**src/rtl/mem_dma_copy_pkg.sv**
```systemverilog
// Shared types and constants for the mem_dma_copy block-copy engine.
package mem_dma_copy_pkg;

    localparam int AW_DEF    = 13;
    localparam int DW_DEF    = 16;
    localparam int LW_DEF    = 14;
    localparam int MEM_DEPTH = 8192;

    typedef enum logic [1:0] {
        ST_IDLE  = 2'd0,
        ST_READ  = 2'd1,
        ST_WRITE = 2'd2,
        ST_DONE  = 2'd3
    } state_t;

endpackage

```
**src/rtl/mem_dma_copy.sv**
```systemverilog
// Block-copy engine: reads and writes one word at a time, ascending, then pulses done.
// Optional running checksum of copied words when CHECKSUM_EN is defined.
module mem_dma_copy
    import mem_dma_copy_pkg::*;
#(
    parameter int AW = AW_DEF,
    parameter int DW = DW_DEF,
    parameter int LW = LW_DEF
) (
    input  logic          clk,
    input  logic          rst,
    input  logic          start,
    input  logic [AW-1:0] src_addr,
    input  logic [AW-1:0] dst_addr,
    input  logic [LW-1:0] len,
    output logic          busy,
    output logic          done,
    output logic          mem_read,
    output logic          mem_write,
    output logic [AW-1:0] mem_addr,
    output logic [DW-1:0] mem_wdata,
    input  logic [DW-1:0] mem_rdata
`ifdef CHECKSUM_EN
    ,
    output logic [DW-1:0] checksum
`endif
);

    state_t        state_r;
    logic [AW-1:0] src_r;
    logic [AW-1:0] dst_r;
    logic [LW-1:0] rem_r;
    logic [DW-1:0] buf_r;

    // The captured word is presented directly as write data during WRITE.
    assign mem_wdata = buf_r;

    // Copy FSM with its pointers and registered memory-side outputs.
    always_ff @(posedge clk or posedge rst) begin
        if (rst) begin
            state_r   <= ST_IDLE;
            src_r     <= {AW{1'b0}};
            dst_r     <= {AW{1'b0}};
            rem_r     <= {LW{1'b0}};
            buf_r     <= {DW{1'b0}};
            busy      <= 1'b0;
            done      <= 1'b0;
            mem_read  <= 1'b0;
            mem_write <= 1'b0;
            mem_addr  <= {AW{1'b0}};
        end else begin
            case (state_r)
                ST_IDLE: begin
                    if (start) begin
                        src_r <= src_addr;
                        dst_r <= dst_addr;
                        rem_r <= len;
                        if (len == LW'(0)) begin
                            state_r <= ST_DONE;
                            done    <= 1'b1;
                        end else begin
                            state_r  <= ST_READ;
                            busy     <= 1'b1;
                            mem_read <= 1'b1;
                            mem_addr <= src_addr;
                        end
                    end
                end
                ST_READ: begin
                    buf_r     <= mem_rdata;
                    state_r   <= ST_WRITE;
                    mem_read  <= 1'b0;
                    mem_write <= 1'b1;
                    mem_addr  <= dst_r;
                end
                ST_WRITE: begin
                    // Pointers wrap naturally at the address width.
                    src_r     <= src_r + AW'(1);
                    dst_r     <= dst_r + AW'(1);
                    rem_r     <= rem_r - LW'(1);
                    mem_write <= 1'b0;
                    if (rem_r == LW'(1)) begin
                        state_r  <= ST_DONE;
                        busy     <= 1'b0;
                        done     <= 1'b1;
                        mem_addr <= {AW{1'b0}};
                    end else begin
                        state_r  <= ST_READ;
                        mem_read <= 1'b1;
                        mem_addr <= src_r + AW'(1);
                    end
                end
                ST_DONE: begin
                    state_r <= ST_IDLE;
                    done    <= 1'b0;
                end
                default: begin
                    state_r   <= ST_IDLE;
                    busy      <= 1'b0;
                    done      <= 1'b0;
                    mem_read  <= 1'b0;
                    mem_write <= 1'b0;
                    mem_addr  <= {AW{1'b0}};
                end
            endcase
        end
    end

`ifdef CHECKSUM_EN
    // Modulo-2^DW sum of every word captured in READ; cleared on an accepted start.
    always_ff @(posedge clk or posedge rst) begin
        if (rst) begin
            checksum <= {DW{1'b0}};
        end else if (state_r == ST_IDLE && start) begin
            checksum <= {DW{1'b0}};
        end else if (state_r == ST_READ) begin
            checksum <= checksum + mem_rdata;
        end
    end
`endif

endmodule

```
**config.mk**
```make
export PLATFORM = ihp-sg13g2
export DESIGN_NAME = mem_dma_copy
export DESIGN_NICKNAME = d
export VERILOG_FILES = /design/src/rtl/mem_dma_copy_pkg.sv /design/src/rtl/mem_dma_copy.sv
export SDC_FILE = /design/constraint.sdc
export NUM_CORES = 1
export LEC_CHECK = 0
export ABC_CLOCK_PERIOD_IN_PS = 3200
export BUFFER_PORTS_ARGS = -buffer_cell sg13g2_buf_4
export CELL_PAD_IN_SITES_DETAIL_PLACEMENT = 1
export CELL_PAD_IN_SITES_GLOBAL_PLACEMENT = 2
export CORE_MARGIN = 22
export CORE_UTILIZATION = 36
export DETAILED_ROUTE_END_ITERATION = 8
export PLACE_DENSITY = 0.8
export SLEW_MARGIN = 10
export SYNTH_ARGS = -nofsm -noshare
export SYNTH_HDL_FRONTEND = slang
export SYNTH_SLANG_ARGS = --single-unit
```
**constraint.sdc**
```tcl
create_clock -name clk -period 3.2 [get_ports clk]
set_clock_uncertainty 0.2 [all_clocks]
set_input_delay 0.96 -clock clk [delete_from_list [all_inputs] [get_ports clk]]
set_output_delay 0.96 -clock clk [all_outputs]
set_load 0.02 [all_outputs]
```
# Yosys cells after proc, flatten, opt, wreduce, memory -nomap -nowiden
# Cells that the tools add are included.
[classes]
n_lt_le_gt_ge = 0
n_reduce_logical = 11
shift = 0
eq_ne = 9
addsub = 3
div_mod_pow = 0
n_mux = 25
n_mul = 0
bitwise = 0
[op_table]
columns = ["op", "count"]
rows = [
  ["two-way mux 13 bit", 5],
  ["case mux 13 bit (2 select lines)", 2],
  ["case mux 13 bit (3 select lines)", 1],
  ["case mux 14 bit (2 select lines)", 1],
  ["adder 13 x 1 -> 13 bit (second input constant)", 2],
  ["== test 14 x 1 -> 1 bit (second input constant)", 1],
  ["zero test 14 bit", 1],
  ["two-way mux 14 bit", 1],
  ["subtractor 14 x 1 -> 14 bit (second input constant)", 1],
  ["AND reduction 4 bit", 3],
  ["inequality test 2 bit (second input constant)", 5],
  ["case mux 2 bit (4 select lines)", 1],
  ["two-way mux 1 bit", 7],
  ["two-way mux 2 bit", 3],
  ["case mux 1 bit (3 select lines)", 2],
  ["nonzero test 3 bit", 2],
  ["== test 2 bit (second input constant)", 2],
  ["case mux 1 bit (2 select lines)", 2],
  ["nonzero test 2 bit", 2],
  ["AND reduction 3 bit", 1],
  ["== test 2 x 1 -> 1 bit (second input constant)", 1],
  ["zero test 2 bit", 1],
  ["AND reduction 2 bit", 1],
]
[totals]
reg_bits = 75
latch_bits = 0
input_bits = 59
wordCells = 58
memories = 0
mem_bits_rw = 0
rom_bits = 0

# Depth between registers and ports, before layout
[logic_depth]
depth_word = 4
depth_mapped = 9
mapped_depth_nobuf = 6

# Worst setup path after synthesis
# OpenSTA, ideal clock, no wires.
[synth_path]
kind = "in2reg"
startpoint = "input len[11]"
endpoint = "register mem_addr[0]"
arrival_time_ns = 1.717
cell_stages = 6
setup_ns = 0.122
required_ns = 2.878
path_buffers = 2
setup_slack_ns = 1.160
cell_sequence = "nor4_1 nand3_1 o21ai_1 buf_2 buf_2 mux2_1"
[synth_between]
elab_chain_cells = 3
[synth_rtl]
columns = ["item", "line_no", "text"]
rows = [
  ["start, declared", "mem_dma_copy.sv:15", "input logic [LW-1:0] len,"],
  ["zero test 14 bit", "mem_dma_copy.sv:58", "if (len == LW'(0)) begin"],
  ["inequality test 2 bit (no source line)", "-", ""],
  ["AND reduction 3 bit (no source line)", "-", ""],
  ["end signal, assigned", "mem_dma_copy.sv:50", "mem_addr <= {AW{1'b0}};"],
  ["end signal, assigned", "mem_dma_copy.sv:65", "mem_addr <= src_addr;"],
  ["end signal, assigned", "mem_dma_copy.sv:74", "mem_addr <= dst_r;"],
  ["end, declared", "mem_dma_copy.sv:20", "output logic [AW-1:0] mem_addr,"],
]
# No other way between the ends.
# A chain may end at the register's enable or synchronous reset.

# Worst setup path after layout
[layout_path]
startpoint = "input len[3]"
endpoint = "register mem_addr[6]"
# The elaborated chain is that of the path after synthesis.

==> metrics.txt <==
filler cell count in the final layout=1523; Max FO, Critical Path=7; PortBufs=91; Final Slew Violations=0; CTS Hold Buffers Added=0; first-pass GRT wire length=31.59 mm; crit path buf inv count=2; I/O pins=92; Die H=192.9 um; Max IR drop VDD=6770 uV; cts bufs inserted=17; Hold Path Stages=2; post-cts sizing count=0; Worst-Skew Late Latency=0.30 ns; WL Metal2=10.52 mm; WL per Instance=32.72 um; Worst Hold Launch=mem_addr[10]$_DFFE_PP0P_; Final GP Congestion=0.5265; critical path arrival=2.14 ns; Yosys warning count=1; clk root buf=buf_8; Crit path largest cell delay=0.36 ns; GRT Total Usage=0.07635; CP Cell Sequence=buf_4 -> nor4_1 -> nand2_1 -> o21ai_1 -> buf_2 -> mux2_1; DIE AREA=37210 um2; chip width=192.9 um; fraction of layout cells with a size suffix above 1=0.1883; Cells after DPL=610; final setup fails=0; CTS tree=done; Max Freq=0.4618 GHz; WL final=20.68 mm; Total Neg Setup Slack=0 ns; DP Wirelength=16.58 mm; Starting Density=0.3639; flops & latches, synth=75; FF-to-FF End=mem_addr[11]$_DFFE_PP0P_; pin count of the biggest net entering global routing=17; n_taps=0; wire length on Metal4=431 um; worst hold endpoint=mem_addr[10]$_DFFE_PP0P_; CP Capture Type=flip-flop; Tcrit/Tclk final=0.6766; Power Density=360.6 nW/um2; max-fanout violation count=1; reg-to-reg startpoint=src_r[1]$_DFFE_PP0P_; Placeable Area=21940 um2; violated checks=max-fanout violations; post-synthesis sequential area ratio=0.4604; H-tree lvl count=4; Antenna diodes=0; Final ANT Viol Nets=0; Worst Reg-to-Reg Cells=6; hold_ws=0.08908 ns; violation count after the first detailed-route iteration=176; Post-route DRC=0; mapped cell area=7982 um2; WL Metal3=9.725 mm; total global routing overflow=0; Worst slew margin=0.7902; Rows=39; Layout area overhead=26.01%; First-pass DRT Iterations=4; final hold vios=0; Syn Area/Cell=15.62 um2; post-synth net total=570; Lkg Pwr=749.5 nW; Final #Nets=688; initial antenna violation count=0; post-layout util=0.4585; worst hold path type=reg2reg; CTS Sinks=75; slowest stage cell, crit path=o21ai_1; run status=finished with violations; CP Launch Type=input pin; Synth cell types=33; Gate Count Post-Synth=511; RSZ-0062 raised after global routing=no; min cycle time layout=2.165 ns; Post-Layout Cell Count=632; delay-heaviest family, CP=simple AND/OR/NAND/NOR gates; number of global-route vias before repair=4441; Via Count=4187; maxcap violations=0; actual slew at the worst max-slew pin=0.5260 ns; clk slew on worst S/H paths=0.03 ns; Via density=6.625; R2R Setup Slk=1.41 ns; post-CTS setup buffers=0; critical path type=in2reg; Worst EP required=3.18 ns; clock buffer depth=2
-- cell type report --
type	instances	area [um2]	share of cell area
Inverter	24	132.5	0.01317
Sequential cell	75	3674	0.3653
Clock inverter	5	27.22	0.002706
Multi-Input combinational cell	365	3747	0.3725
Clock buffer	17	749.3	0.07451
Timing Repair Buffer	146	1727	0.1717
-- tightest hold or removal path: stages (launching register included) --
cell,delay (ns)
dfrbpq_1,0.18
nand2_1,0.04
o21ai_1,0.04
-- per-stage QoR --
stage / cell area, um2 / setup WS [ns] / total power [mW]
5_1_grt: 10060 / 0.9327 / 3.794
2_1_floorplan: 7982 / 0.5277 / 2.250
3_5_place_dp: 9281 / 0.7155 / 2.558
3_3_place_gp: 9281 / 0.7160 / 2.524
6_report: 10060 / 1.035 / 3.627
4_1_cts: 10060 / 1.028 / 3.650
-- cell families after synthesis --
logic type / share of synthesized area
flops: 0.4604
simple gates: 0.1919
buf+inv: 0.07025
xor+xnor: 0.02364
mux: 0.06139
compound gates: 0.1924
-- layout by cell type (no fill, tap or decap), types with 14 or more instances in the layout --
master	n
nand2_1	43
buf_1	51
a22oi_1	27
a221oi_1	14
dfrbpq_1	75
mux2_1	27
inv_1	28
buf_16	16
o21ai_1	67
nand3_1	17
a21oi_1	39
buf_4	91
nor2_1	40
-- power by group --
group	switching (mW)	internal, mW	total (mW)
sequential	0.166	1.62	1.78
combinational	0.409	0.350	0.759
clock	0.331	0.752	1.08
total	0.906	2.72	3.63
-- metal layers --
layer / part of all wire / track usage / vias to the layer above
Metal1: - / - / 2119
Metal2: 0.51 / 0.1868 / 1999
Metal3: 0.47 / 0.1256 / 69
Metal4: 0.021 / 0 / 0
Metal5: 0 / 0 / -
-- sequential cells by signal, indices dropped and copies added (netlist names) --
register,count
busy,1
done,1
dst_r,13
mem_addr,13
mem_read,1
mem_wdata,16
mem_write,1
rem_r,14
src_r,13
state_r,2
-- synthesized netlist by cell type, drive strengths merged --
| cell | instances | area, um2 |
|---|---|---|
| a21o | 5 | 63.50 |
| a21oi | 40 | 368.3 |
| a221oi | 14 | 203.2 |
| a22oi | 27 | 292.9 |
| and2 | 8 | 72.58 |
| and3 | 5 | 63.50 |
| and4 | 2 | 29.03 |
| buf | 47 | 428.2 |
| dfrbpq | 75 | 3674 |
| inv | 24 | 132.5 |
| mux2 | 27 | 489.9 |
| nand2 | 44 | 323.0 |
| nand2b | 6 | 54.43 |
| nand3 | 17 | 154.2 |
| nand3b | 2 | 25.40 |
| nand4 | 9 | 97.98 |
| nor2 | 41 | 301.2 |
| nor2b | 11 | 99.79 |
| nor3 | 12 | 108.9 |
| nor4 | 12 | 163.3 |
| o21ai | 67 | 607.8 |
| or2 | 1 | 9.072 |
| or4 | 2 | 29.03 |
| xnor2 | 11 | 159.7 |
| xor2 | 2 | 29.03 |
-- how the worst max path moves through the flow --
| stage | start | endpoint | slack, ns | depth (start not counted) |
|---|---|---|---|---|
| 2_1_floorplan | rst | busy$_DFFE_PP0P_ | 0.53 | 1 |
| 3_3_place_gp | len[3] | mem_addr[6]$_DFFE_PP0P_ | 0.72 | 6 |
| 3_5_place_dp | len[3] | mem_addr[6]$_DFFE_PP0P_ | 0.72 | 6 |
| 4_1_cts | len[3] | mem_addr[8]$_DFFE_PP0P_ | 1.03 | 6 |
| 5_1_grt | len[3] | mem_addr[7]$_DFFE_PP0P_ | 0.93 | 7 |
| 6_report | len[3] | mem_addr[6]$_DFFE_PP0P_ | 1.03 | 6 |
Note: power is estimated with default switching activity, not from simulation.
